==> src/rtl/program_loader_pkg.sv <==
// Shared loader definitions: session FSM states, header size, memory depth.
// Optional checksum stage: PROGRAM_LOADER_CHECKSUM_EN.
package program_loader_pkg;

  localparam int HEADER_BYTES      = 2;
  localparam int DEFAULT_MEM_DEPTH = 800;

`ifdef PROGRAM_LOADER_CHECKSUM_EN
  typedef enum logic [2:0] {
    IDLE,
    LEN_HI,
    LEN_LO,
    DATA,
    CHECK,
    DONE,
    ERR
  } loaderState_t;
`else
  typedef enum logic [2:0] {
    IDLE,
    LEN_HI,
    LEN_LO,
    DATA,
    DONE,
    ERR
  } loaderState_t;
`endif

endpackage

==> src/rtl/word_assembler.sv <==
// Packs accepted bytes big-endian into 32-bit words; pulses WordReady
// the cycle after the 4th byte. Ports: Clear, Accept, ByteData in;
// LastByte (next accept completes a word), WordReady, Word out.
module word_assembler (
  input  logic        Clock,
  input  logic        ResetN,
  input  logic        Clear,
  input  logic        Accept,
  input  logic [7:0]  ByteData,
  output logic        LastByte,
  output logic        WordReady,
  output logic [31:0] Word
);

  logic [23:0] shiftReg;
  logic [1:0]  byteCount;

  assign LastByte = (byteCount == 2'd3);

  // Word is a separate holding register so the next word can
  // start shifting in during the write cycle.
  always_ff @(posedge Clock or negedge ResetN) begin
    if (!ResetN) begin
      shiftReg  <= '0;
      byteCount <= '0;
      WordReady <= 1'b0;
      Word      <= '0;
    end else begin
      WordReady <= 1'b0;
      if (Clear) begin
        shiftReg  <= '0;
        byteCount <= '0;
      end else if (Accept) begin
        shiftReg  <= {shiftReg[15:0], ByteData};
        byteCount <= byteCount + 2'd1;
        if (LastByte) begin
          Word      <= {shiftReg, ByteData};
          WordReady <= 1'b1;
        end
      end
    end
  end

endmodule

==> src/rtl/program_loader.sv <==
// Serial program loader: 16-bit big-endian word count, then N words
// streamed as bytes into instruction memory. Ports: Start, ByteValid,
// ByteData in; ByteReady, WriteEnable/Address/Data, Busy, LoadDone,
// LoadError out. Optional trailing XOR checksum: PROGRAM_LOADER_CHECKSUM_EN.
module program_loader
  import program_loader_pkg::*;
#(
  parameter int MEM_DEPTH = DEFAULT_MEM_DEPTH,
  parameter int ADDR_W    = 10
) (
  input  logic              Clock,
  input  logic              ResetN,
  input  logic              Start,
  input  logic              ByteValid,
  input  logic [7:0]        ByteData,
  output logic              ByteReady,
  output logic              WriteEnable,
  output logic [ADDR_W-1:0] WriteAddress,
  output logic [31:0]       WriteData,
  output logic              Busy,
  output logic              LoadDone,
  output logic              LoadError
);

  localparam int LEN_W = HEADER_BYTES * 8;
  localparam logic [LEN_W-1:0] MaxWords = LEN_W'(MEM_DEPTH);

`ifdef PROGRAM_LOADER_CHECKSUM_EN
  localparam loaderState_t FinalState = CHECK;
`else
  localparam loaderState_t FinalState = DONE;
`endif

  loaderState_t state;
  loaderState_t nextState;

  logic [7:0]        lenHi;
  logic [LEN_W-1:0]  lenWord;
  logic [LEN_W-1:0]  wordCount;
  logic [LEN_W-1:0]  wordsIn;
  logic [ADDR_W-1:0] addrCount;
  logic              accept;
  logic              dataAccept;
  logic              lastByte;
  logic              lastWord;
  logic              startSession;
  logic              wordReady;
  logic [31:0]       word;

`ifdef PROGRAM_LOADER_CHECKSUM_EN
  logic [7:0] xorAcc;
`endif

  assign accept     = ByteValid & ByteReady;
  assign dataAccept = accept & (state == DATA);
  assign lenWord    = {lenHi, ByteData};
  assign lastWord   = (wordsIn + LEN_W'(1)) == wordCount;

  assign startSession = Start &
    ((state == IDLE) | (state == DONE) | (state == ERR));

  assign ByteReady = (state == LEN_HI) | (state == LEN_LO) |
`ifdef PROGRAM_LOADER_CHECKSUM_EN
                     (state == CHECK) |
`endif
                     (state == DATA);

  assign Busy = ~((state == IDLE) | (state == DONE) |
                  (state == ERR));

  assign LoadDone     = (state == DONE);
  assign LoadError    = (state == ERR);
  assign WriteEnable  = wordReady;
  assign WriteAddress = addrCount;
  assign WriteData    = word;

  word_assembler uAsm (
    .Clock    (Clock),
    .ResetN   (ResetN),
    .Clear    (startSession),
    .Accept   (dataAccept),
    .ByteData (ByteData),
    .LastByte (lastByte),
    .WordReady(wordReady),
    .Word     (word)
  );

  always_ff @(posedge Clock or negedge ResetN) begin
    if (!ResetN) state <= IDLE;
    else         state <= nextState;
  end

  always_comb begin
    nextState = state;
    unique case (state)
      IDLE, DONE, ERR: begin
        if (Start) nextState = LEN_HI;
      end
      LEN_HI: begin
        if (accept) nextState = LEN_LO;
      end
      LEN_LO: begin
        if (accept) begin
          if (lenWord > MaxWords)     nextState = ERR;
          else if (lenWord == '0)     nextState = FinalState;
          else                        nextState = DATA;
        end
      end
      DATA: begin
        if (accept && lastByte && lastWord)
          nextState = FinalState;
      end
`ifdef PROGRAM_LOADER_CHECKSUM_EN
      CHECK: begin
        if (accept)
          nextState = (ByteData == xorAcc) ? DONE : ERR;
      end
`endif
      default: nextState = IDLE;
    endcase
  end

  // A new session clears the counters; the address still advances on
  // the final strobe, which may overlap DONE.
  always_ff @(posedge Clock or negedge ResetN) begin
    if (!ResetN) begin
      lenHi     <= '0;
      wordCount <= '0;
      wordsIn   <= '0;
      addrCount <= '0;
    end else if (startSession) begin
      wordsIn   <= '0;
      addrCount <= '0;
    end else begin
      if (accept && state == LEN_HI) lenHi <= ByteData;
      if (accept && state == LEN_LO) wordCount <= lenWord;
      if (dataAccept && lastByte)    wordsIn <= wordsIn + LEN_W'(1);
      if (wordReady)                 addrCount <= addrCount + ADDR_W'(1);
    end
  end

`ifdef PROGRAM_LOADER_CHECKSUM_EN
  always_ff @(posedge Clock or negedge ResetN) begin
    if (!ResetN)           xorAcc <= '0;
    else if (startSession) xorAcc <= '0;
    else if (dataAccept)   xorAcc <= xorAcc ^ ByteData;
  end
`endif

endmodule

==> config.mk <==
export PLATFORM = asap7
export DESIGN_NAME = program_loader
export DESIGN_NICKNAME = d
export VERILOG_FILES = /design/src/rtl/program_loader_pkg.sv /design/src/rtl/word_assembler.sv /design/src/rtl/program_loader.sv
export SDC_FILE = /design/constraint.sdc
export NUM_CORES = 1
export LEC_CHECK = 0
export ABC_AREA = 1
export BUFFER_PORTS_ARGS = -buffer_cell BUFx2_ASAP7_75t_R
export CORE_MARGIN = 1
export CORE_UTILIZATION = 54
export CORNER = TC
export DETAILED_ROUTE_END_ITERATION = 8
export PLACE_DENSITY_LB_ADDON = 0.08
export SLEW_MARGIN = 20
export SYNTH_ARGS = -nofsm -noshare
export SYNTH_HDL_FRONTEND = slang
export SYNTH_SLANG_ARGS = --single-unit
export TNS_END_PERCENT = 20
==> constraint.sdc <==
# times in ps, capacitances in fF
create_clock -name Clock -period 360 [get_ports Clock]
set_clock_uncertainty 10 [all_clocks]
set_input_delay 36 -clock Clock [delete_from_list [all_inputs] [get_ports Clock]]
set_output_delay 36 -clock Clock [all_outputs]
set_load 10 [all_outputs]
==> results.toml, run 1 <==
[status]
outcome = "finished, final reports clean"

[power]
p_switching_uw = 793
p_sw_share_pct = 47.5
p_leak_nw = 69.5
power.share.clock_pct = 11.7
internal_power_uw = 878
pwr-share-seq_pct = 36.2
p_per_area_nw_per_um2 = 16000
p_comb_share_pct = 52.1
vdd_drop_max_uv = 4020

[sta]
rsz0062_at_grt = "true"
worst_slew_pin_slew_ps = 203
min_period_ps = 359
finalSetupViolCount = 0
slew_violations = 0
max_freq_ghz = 2.78
slew_headroom_pct = 36.4
layout_worst_path_cycle_share_pct = 99.7
setup_tns_ps = 0
finalHoldViolCount = 0

[die]
die-area_um2 = 214
die_w_um = 14.6
die_y_um = 14.6
fp.coreArea_um2 = 156
start_util_pct = 55.2
rows = 46
ios = 59

[yosys]
synthCells = 620
synth_top_area_share_pct = 49.2
ys_seq_area_share_pct = 49.2
ys_types = 25
syn_area_per_cell_um2 = 0.139
async_reset_ff_share_pct = 100
syn_area_um2 = 86.3
synthFlopType = "DFFASRHQNx1"
synth_area_leaders = "DFFASRHQNx1 (49%), NOR2x1 (8.0%), INVx1 (6.5%)"
synth-seq-cells = 112
ys_warn_count = 1
synth_largest_area_cell = "DFFASRHQNx1"

[clock_tree]
cts_tree = "built"
cts_root_buffer = "BUFx4"
htree_levels = 3
cts_sinks = 112
cts_buffers = 9
clockBufferDepth = 2
worstSkewPairLatency_ps = 68
clkSlewWorstSetupHoldPaths_ps = 31

[run]
drv_cap = 0

[worst_setup_path]
reg2reg_from = "wordsIn[0]$_DFFE_PN0P_"
crit_type = "flip-flop to flip-flop"
endpoint = "state[1]$_DFFE_PN0P_"
cp.depth = 13
cpMostUsedCell = "AOI21x1"
critPathSlowestCell = "DFFASRHQNx1"
r2r_setup_slack_ps = 0.9
startpoint = "wordsIn[0]$_DFFE_PN0P_"
critPathRequiredTime_ps = 401
critPathLaunchType = "flip-flop"
cp_max_fo = 7
crit_buf_inv = 1
r2r_cells = 13
end_kind = "flip-flop"
cp_top_family = "simple AND/OR/NAND/NOR gates"
cp_cell_sequence = "NOR2x2 > NAND2x2 > NOR2x2 > NAND2x2 > NOR2x2 > INVx3 > AOI21x1 > AOI21x1 > NAND2x1 > NOR2x1 > AOI21x1 > NOR2x1 > AOI21x1"
r2r-end = "state[1]$_DFFE_PN0P_"
critPathMaxStageDelay_ps = 77
cp.arrival_ps = 400

[routing]
drtIter0Drc = 204
detail-route-antenna-nets = 0
dr.pass1.iters = 4
wl_mm = 1.69
drc_errors = 0
avgRoutedWirePerCell_um = 1.79
vias = 6165
vias_per_cell = 6.54

[layout]
synthToLayoutAreaGrowth_pct = 21.4
n_antenna_cell = 0
final_common_cell = "INVx1"
nets = 857
drive_gt1_share_pct = 21.9
most-common-layout-cells = "INVx1 (123), DFFASRHQNx1 (112), TIEHIx1 (112)"
finish.utilization_pct = 67.0
instances_no_fill = 942

[global_route]
grt_pass1_wl_mm = 2.78
grt_max_degree = 76
globalRoute.totalOverflow = 0
grt_pass1_vias = 5741
grtUsageTotal_pct = 10.0

[placement]
place_inst = 886
numPortBuffers = 58
finalWeightedCongestion = 0.559
dp_hpwl_mm = 1.20

[worst_hold_path]
hp-start = "ByteValid"
hold_class = "input port to flip-flop"
-- worst reg2reg max path, stage delays in order (launching register included) --
cell	delay, ps
DFFASRHQNx1	77
NOR2x2	21
NAND2x2	19
NOR2x2	30
NAND2x2	22
NOR2x2	28
INVx3	16
AOI21x1	15
AOI21x1	14
NAND2x1	18
NOR2x1	16
AOI21x1	19
NOR2x1	22
AOI21x1	16
-- state kept, by name (all words and copies together) (netlist names) --
signal          flops
wordCount          16
uAsm.shiftReg      24
uAsm.WordReady      1
uAsm.Word          32
uAsm.byteCount      2
state               3
wordsIn            16
lenHi               8
WriteAddress       10
-- how the worst min path moves through the flow --
stage,endpoint,slack [ps],depth (start not counted)
final,wordCount[11]$_DFFE_PN0P_,8,3
after global routing,wordCount[11]$_DFFE_PN0P_,3,3
after CTS,uAsm.Word[4]$_DFFE_PN0P_,0.8,3
after detailed placement,WriteAddress[1]$_DFFE_PN0P_,56,1
after global placement,uAsm.byteCount[0]$_DFFE_PN0P_,55,1
after floorplan,WriteAddress[0]$_DFFE_PN0P_,5,0
-- cell usage after synthesis, types with 2 or more instances --
cell	instances
INVx1	128
DFFASRHQNx1	112
NOR2x1	79
AO21x1	57
NAND2x1	56
AO32x1	39
AND3x1	23
OAI21x1	23
AOI21x1	22
BUFx2	21
NAND3x1	11
OA21x2	9
XOR2x2	9
NOR3x1	8
NAND2x2	4
OR3x1	4
AND2x2	3
NOR2x2	3
OR5x1	2
XNOR2x2	2
-- through the flow --
| step | power (mW) | worst slack [ps] | area, um^2 | hold WS [ps] |
|---|---|---|---|---|
| detailed placement | 1.46 | -9.64 | 99.0 | 56.2 |
| finish | 1.67 | 0.929 | 105 | 8.17 |
| CTS | 1.65 | 2.79 | 103 | 0.795 |
| global route | 1.73 | -13.7 | 105 | 3.34 |
| floorplan | 1.31 | -10.1 | 91.2 | 4.84 |
| global placement | 1.45 | 8.07 | 99.0 | 54.5 |
-- logic make-up (layout without fill, tap and decap cells) --
logic type,after synthesis,in the layout,share of synthesized area [%]
and+or+nand+nor,194,194,21.8
buffers and inverters,152,271,8.65
AOI/OAI and AO/OA,150,150,18.2
DFF,112,112,49.2
xor gates and xnor gates,11,11,2.04
other,1,112,0.0507
-- routing by layer --
layer / GRT usage [%] / wire length, um
M7: 0 / 0
M6: 0 / 0
M5: 2.58 / 37
M4: 2.08 / 178
M3: 19.8 / 843
M2: 24.9 / 630
-- power groups by stage --
stage | logic (mW) | registers (mW) | clock network, mW
after floorplan | 0.711 | 0.601 | 0
after global placement | 0.837 | 0.612 | 0
after detailed placement | 0.845 | 0.614 | 0
after CTS | 0.851 | 0.604 | 0.199
after global routing | 0.907 | 0.613 | 0.209
final | 0.871 | 0.605 | 0.196
-- area by class of cell --
type | count | area (um^2)
fillers | 849 | 51.5
flip-flops and latches | 112 | 42.5
multi-input cells | 355 | 36.8
repair buffers | 126 | 10.2
inverters | 129 | 5.74
tie cells | 112 | 4.90
well taps | 92 | 2.68
clock buffers | 12 | 1.27
clock inverters | 4 | 0.656
-- repair_timing --
action                     in CTS  in global routing
pin swaps                       5                 13
cloned                          0                  0
gates resized for setup         1                 12
hold buffers                   21                  4
setup endpoints to repair       3                 47
hold endpoints to repair       79                  6
setup buffers                   5                 10
Power figures use the tool's default switching activity.
==> run 2, diff against run 1 <==
--- a/config.mk
+++ b/config.mk
@@ -12,6 +12,7 @@
 export CORNER = TC
 export DETAILED_ROUTE_END_ITERATION = 8
 export PLACE_DENSITY_LB_ADDON = 0.08
+export SETUP_SLACK_MARGIN = 40.0
 export SLEW_MARGIN = 20
 export SYNTH_ARGS = -nofsm -noshare
 export SYNTH_HDL_FRONTEND = slang
==> run 2 against run 1 <==
Core utilization shrank 0.70 points. First-iteration DRC count shrank 6.9%. Wire length decreased by 1.7%. Worst hold slack got worse by 4.3 ps. Sequential share of layout area is 0.43 points higher. Critical path type unchanged. Register-to-register slack better by 5 ps.
==> results.toml, run 2 (synthesis results as in run 1) <==
[global_route]
grt_pass1_vias = 5660
globalRoute.totalOverflow = 0
grt_max_degree = 54
grt_pass1_wl_mm = 2.72
grtUsageTotal_pct = 9.83

[routing]
dr.pass1.iters = 4
wl_m3_um = 821
wl_m4_um = 162
drc_errors = 0
top_layer = "M5"
wl_mm = 1.66
drtIter0Drc = 190
m2_length_um = 636
detail-route-antenna-nets = 0
vias = 6070
avgRoutedWirePerCell_um = 1.79
vias_per_cell = 6.53

[layout]
nets = 844
multi_input_area_um2 = 36.9
synthToLayoutAreaGrowth_pct = 20.1
final.fill_count = 835
stdcell_area_um2 = 104
drive_gt1_share_pct = 20.4
regArea_um2 = 42.5
n_antenna_cell = 0
largest_reg_flops = 32
largestRegisters = "uAsm.Word (32), uAsm.shiftReg (24)"
most-common-layout-cells = "INVx1 (124), DFFASRHQNx1 (112), TIEHIx1 (112)"
top_register = "uAsm.Word"
finish.utilization_pct = 66.3
final_common_cell = "INVx1"

[worst_setup_path]
cp_max_fo = 7
cp.arrival_ps = 395
crit_type = "flip-flop to flip-flop"
end_kind = "flip-flop"
critPathRequiredTime_ps = 401
critPathLaunchType = "flip-flop"

[sta]
fin_ws_ps = 6.00
min_period_ps = 354
slew_violations = 0
layout_worst_path_cycle_share_pct = 98.3
worst_slew_pin_slew_ps = 122
slew_headroom_pct = 61.8
finalSetupViolCount = 0
rsz0062_at_grt = "true"
finalHoldViolCount = 0
setup_tns_ps = 0
max_freq_ghz = 2.82

[power]
vdd_drop_max_uv = 4430
p_per_area_nw_per_um2 = 16100
fin_total_pwr_mw = 1.67
p_leak_nw = 68.0

[die]
die_w_um = 14.6
die_y_um = 14.6
die-area_um2 = 214
fp.coreArea_um2 = 156
start_util_pct = 55.2
ios = 59
rows = 46

[clock_tree]
cts_root_buffer = "BUFx4"
clockBufferDepth = 2
worstSkewPairLatency_ps = 70
cts_sinks = 112
cts_tree = "built"
clkSlewWorstSetupHoldPaths_ps = 32
cts_buffers = 9
htree_levels = 3

[placement]
placed_cell_area_um2 = 99.2
finalWeightedCongestion = 0.564
dp_hpwl_mm = 1.20
numPortBuffers = 58
pre_cts_ws_ps = 4.14

[worst_hold_path]
hold_class = "input port to flip-flop"

[run]
drv_cap = 0

[status]
outcome = "finished, final reports clean"
-- run 2: metal layers --
metal | GRT usage, % | up-vias
M6 | 0 | 0
M3 | 19.3 | 357
M1 | - | 2303
M2 | 24.2 | 3362
M4 | 2.21 | 48
M5 | 2.52 | 0
M7 | 0 | -
-- run 2: timing repair --
item	4_1_cts	5_1_grt
setup endpoints to repair	5	67
hold buffers	18	3
hold endpoints to repair	78	4
pin swaps	1	1
setup buffers	2	3
gates resized for setup	3	10
-- run 2: metrics by stage --
stage / hold slack, ps / cells
3_3_place_gp: 54.5 / 887
4_1_cts: 0.0834 / 923
5_1_grt: 0.475 / 929
3_5_place_dp: 53.1 / 887
2_1_floorplan: 4.84 / 731
6_report: 3.83 / 929
-- run 2: path summary, 6_finish.rpt --
check	startpoint	cells after the start	end	slack, ps
setup / recovery	wordsIn[0]$_DFFE_PN0P_	12	state[0]$_DFFE_PN0P_	6
hold / removal	Start	4	state[1]$_DFFE_PN0P_	4
setup reg to reg	wordsIn[0]$_DFFE_PN0P_	12	state[0]$_DFFE_PN0P_	6
hold reg to reg	uAsm.shiftReg[22]$_DFFE_PN0P_	2	uAsm.Word[30]$_DFFE_PN0P_	55
max in group asynchronous	ResetN	5	uAsm.Word[30]$_DFFE_PN0P_	233
min in group asynchronous	ResetN	4	wordsIn[4]$_DFFE_PN0P_	8
-- run 2: layout make-up --
type                    instances  area share, %
flip-flops and latches        112           41.0
multi-input cells             355           35.6
repair buffers                113           8.84
inverters                     129           5.53
tie cells                     112           4.73
well taps                      92           2.59
clock buffers                  12           1.29
clock inverters                 4          0.436
-- run 2: worst max-delay path, cell delays in order, from the launching register on --
cell         delay (ps)
DFFASRHQNx1          76
NOR2x2               22
NAND2x2              21
NOR2x2               28
NAND2x2              30
NOR2x2               28
NOR3x1               19
NOR2x1               14
NAND2x1              16
NOR2x1               15
AOI21x1              19
NOR2x1               20
AOI21x1              14
-- run 2: where the power goes --
group / leakage [nW] / internal (mW) / switching (mW) / total, mW
sequential: 18.1 / 0.505 / 0.0987 / 0.604
combinational: 47.7 / 0.297 / 0.571 / 0.868
clock: 2.21 / 0.0746 / 0.127 / 0.201
total: 68.0 / 0.877 / 0.796 / 1.67
==> run 3, diff against run 2 <==
--- a/config.mk
+++ b/config.mk
@@ -7,10 +7,13 @@
 export LEC_CHECK = 0
 export ABC_AREA = 1
 export BUFFER_PORTS_ARGS = -buffer_cell BUFx2_ASAP7_75t_R
+export CELL_PAD_IN_SITES_DETAIL_PLACEMENT = 1
+export CELL_PAD_IN_SITES_GLOBAL_PLACEMENT = 1
 export CORE_MARGIN = 1
-export CORE_UTILIZATION = 54
+export CORE_UTILIZATION = 44
 export CORNER = TC
 export DETAILED_ROUTE_END_ITERATION = 8
+export HOLD_SLACK_MARGIN = 8.0
 export PLACE_DENSITY_LB_ADDON = 0.08
 export SETUP_SLACK_MARGIN = 40.0
 export SLEW_MARGIN = 20
==> run 3 against run 2 <==
Worst hold slack better by 11 ps. Design area increased by 2.1%. Sequential share of layout area decreased by 0.84 points. Die area increased by 19%. Clock-buffer cell count is 2 lower. Via count increased by 1.9%. Wire length up 15%. Non-clock buffer count increased by 14. Flip-flop and latch count unchanged. Critical path depth rose by 1. Sequential power barely moved. Critical path type unchanged.
==> results.toml, run 3 (synthesis results as in run 1) <==
[status]
outcome = "finished, final reports clean"

[layout]
final_common_cell = "INVx1"
most-common-layout-cells = "INVx1 (126), DFFASRHQNx1 (112), TIEHIx1 (112)"
stdcell_area_um2 = 106
largest_reg_flops = 32
final.fill_count = 1403
nets = 858
largestRegisters = "uAsm.Word (32), uAsm.shiftReg (24)"
n_antenna_cell = 0
synthToLayoutAreaGrowth_pct = 22.6
drive_gt1_share_pct = 21.5
top_register = "uAsm.Word"

[routing]
avgRoutedWirePerCell_um = 2.01
vias_per_cell = 6.49
wl_mm = 1.92
top_layer = "M5"
detail-route-antenna-nets = 0
vias = 6188
drc_errors = 0
wl_m3_um = 963
m2_length_um = 788
wl_m4_um = 124
dr.pass1.iters = 3
drtIter0Drc = 154

[power]
p_per_area_nw_per_um2 = 16100
p_sw_share_pct = 48.0
fin_total_pwr_mw = 1.71
p_switching_uw = 820
internal_power_uw = 888
pwr-share-seq_pct = 35.3
power.share.clock_pct = 12.1
p_leak_nw = 70.9
p_comb_share_pct = 52.5
vdd_drop_max_uv = 3360

[worst_setup_path]
critPathSlowestCell = "DFFASRHQNx1"
cp_max_fo = 8
cp.arrival_ps = 400
critPathMaxStageDelay_ps = 68
crit_type = "flip-flop to flip-flop"
critPathRequiredTime_ps = 402
cpMostUsedCell = "NOR2x1"
end_kind = "flip-flop"
cp_cell_sequence = "NOR2x1 > NAND2x2 > NOR2x2 > NAND2x2 > BUFx3 > OAI21x1 > AOI21x1 > NOR2x1 > INVx1 > NOR2x1 > AOI21x1 > NOR2x1 > AOI21x1"
critPathLaunchType = "flip-flop"

[die]
rows = 51
ios = 59
die_y_um = 16.0
fp.coreArea_um2 = 192
die_w_um = 16.0
die-area_um2 = 256
start_util_pct = 45.0

[placement]
numPortBuffers = 58
placed_cell_area_um2 = 99.6
pre_cts_ws_ps = 0.868
dp_hpwl_mm = 1.30
finalWeightedCongestion = 0.552

[clock_tree]
htree_levels = 3
cts_sinks = 112
cts_tree = "built"
clockBufferDepth = 2
cts_root_buffer = "BUFx4"
clkSlewWorstSetupHoldPaths_ps = 34
worstSkewPairLatency_ps = 70
cts_buffers = 9

[global_route]
grtUsageTotal_pct = 9.08
grt_pass1_wl_mm = 3.03
globalRoute.totalOverflow = 0
grt_max_degree = 113
grt_pass1_vias = 5891

[sta]
slew_headroom_pct = 24.3
finalHoldViolCount = 0
fin_ws_ps = 1.73
slew_violations = 0
max_freq_ghz = 2.79
finalSetupViolCount = 0
rsz0062_at_grt = "true"
holdWs_ps = 14.9
worst_slew_pin_slew_ps = 242
layout_worst_path_cycle_share_pct = 99.5
min_period_ps = 358

[run]
drv_cap = 0

[worst_hold_path]
hold_class = "input port to flip-flop"
-- run 3: area by class of cell --
| type | count | area, um^2 | area share [%] |
|---|---|---|---|
| Clock inverter | 6 | 1.15 | 1.09 |
| Tie cell | 112 | 4.90 | 4.63 |
| Sequential cell | 112 | 42.5 | 40.1 |
| Inverter | 129 | 5.72 | 5.40 |
| Tap cell | 102 | 2.97 | 2.81 |
| Timing Repair Buffer | 127 | 10.7 | 10.1 |
| Clock buffer | 10 | 1.09 | 1.03 |
| Multi-Input combinational cell | 355 | 36.8 | 34.8 |
-- run 3: through the flow --
| step | util [%] | std cells | setup TNS, ps |
|---|---|---|---|
| 2_1_floorplan | - | 731 | -21.8 |
| 3_3_place_gp | 51.9 | 895 | 0 |
| 3_5_place_dp | 51.9 | 895 | 0 |
| 4_1_cts | 54.3 | 939 | 0 |
| 5_1_grt | 55.1 | 953 | -29.0 |
| 6_report | 55.1 | 953 | 0 |
-- run 3: worst max-delay path: cells and delay by family, from the launching register on --
family,cells,cell delay (ps)
flip-flops,1,68
AND/OR/NAND/NOR,7,163
buffers and inverters,2,37
AO/OA/AOI/OAI,4,59
-- run 3: metal layers --
| layer | up-vias | track usage, % |
|---|---|---|
| M1 | 2331 | - |
| M2 | 3551 | 21.9 |
| M3 | 268 | 18.2 |
| M4 | 38 | 1.95 |
| M5 | 0 | 2.28 |
| M6 | 0 | 0 |
| M7 | - | 0 |
-- run 3: final timing paths --
path	from	end	slack [ps]	cells past startpoint
min	ByteData[5]	uAsm.Word[5]$_DFFE_PN0P_	15	4
min reg2reg	uAsm.shiftReg[19]$_DFFE_PN0P_	uAsm.Word[27]$_DFFE_PN0P_	55	2
min in group asynchronous	ResetN	WriteAddress[2]$_DFFE_PN0P_	22	6
max reg2reg	wordsIn[3]$_DFFE_PN0P_	state[0]$_DFFE_PN0P_	2	13
max	wordsIn[3]$_DFFE_PN0P_	state[0]$_DFFE_PN0P_	2	13
max in group asynchronous	ResetN	wordCount[10]$_DFFE_PN0P_	228	6
-- run 3: what timing repair did --
item / 4_1_cts / 5_1_grt
gates cloned: 0 / 1
pin swaps: 4 / 8
resized for setup: 2 / 8
setup buffers: 4 / 11
endpoints found under the hold margin: 145 / 4
endpoints found under the setup margin: 52 / 76
hold buffers: 24 / 2
-- run 3: power groups by stage --
stage / Combinational, mW / Sequential (mW) / Clock, mW
final: 0.898 / 0.604 / 0.207
after global routing: 0.936 / 0.612 / 0.221
after CTS: 0.868 / 0.605 / 0.211
after detailed placement: 0.860 / 0.615 / 0
after global placement: 0.852 / 0.613 / 0
after floorplan: 0.714 / 0.603 / 0
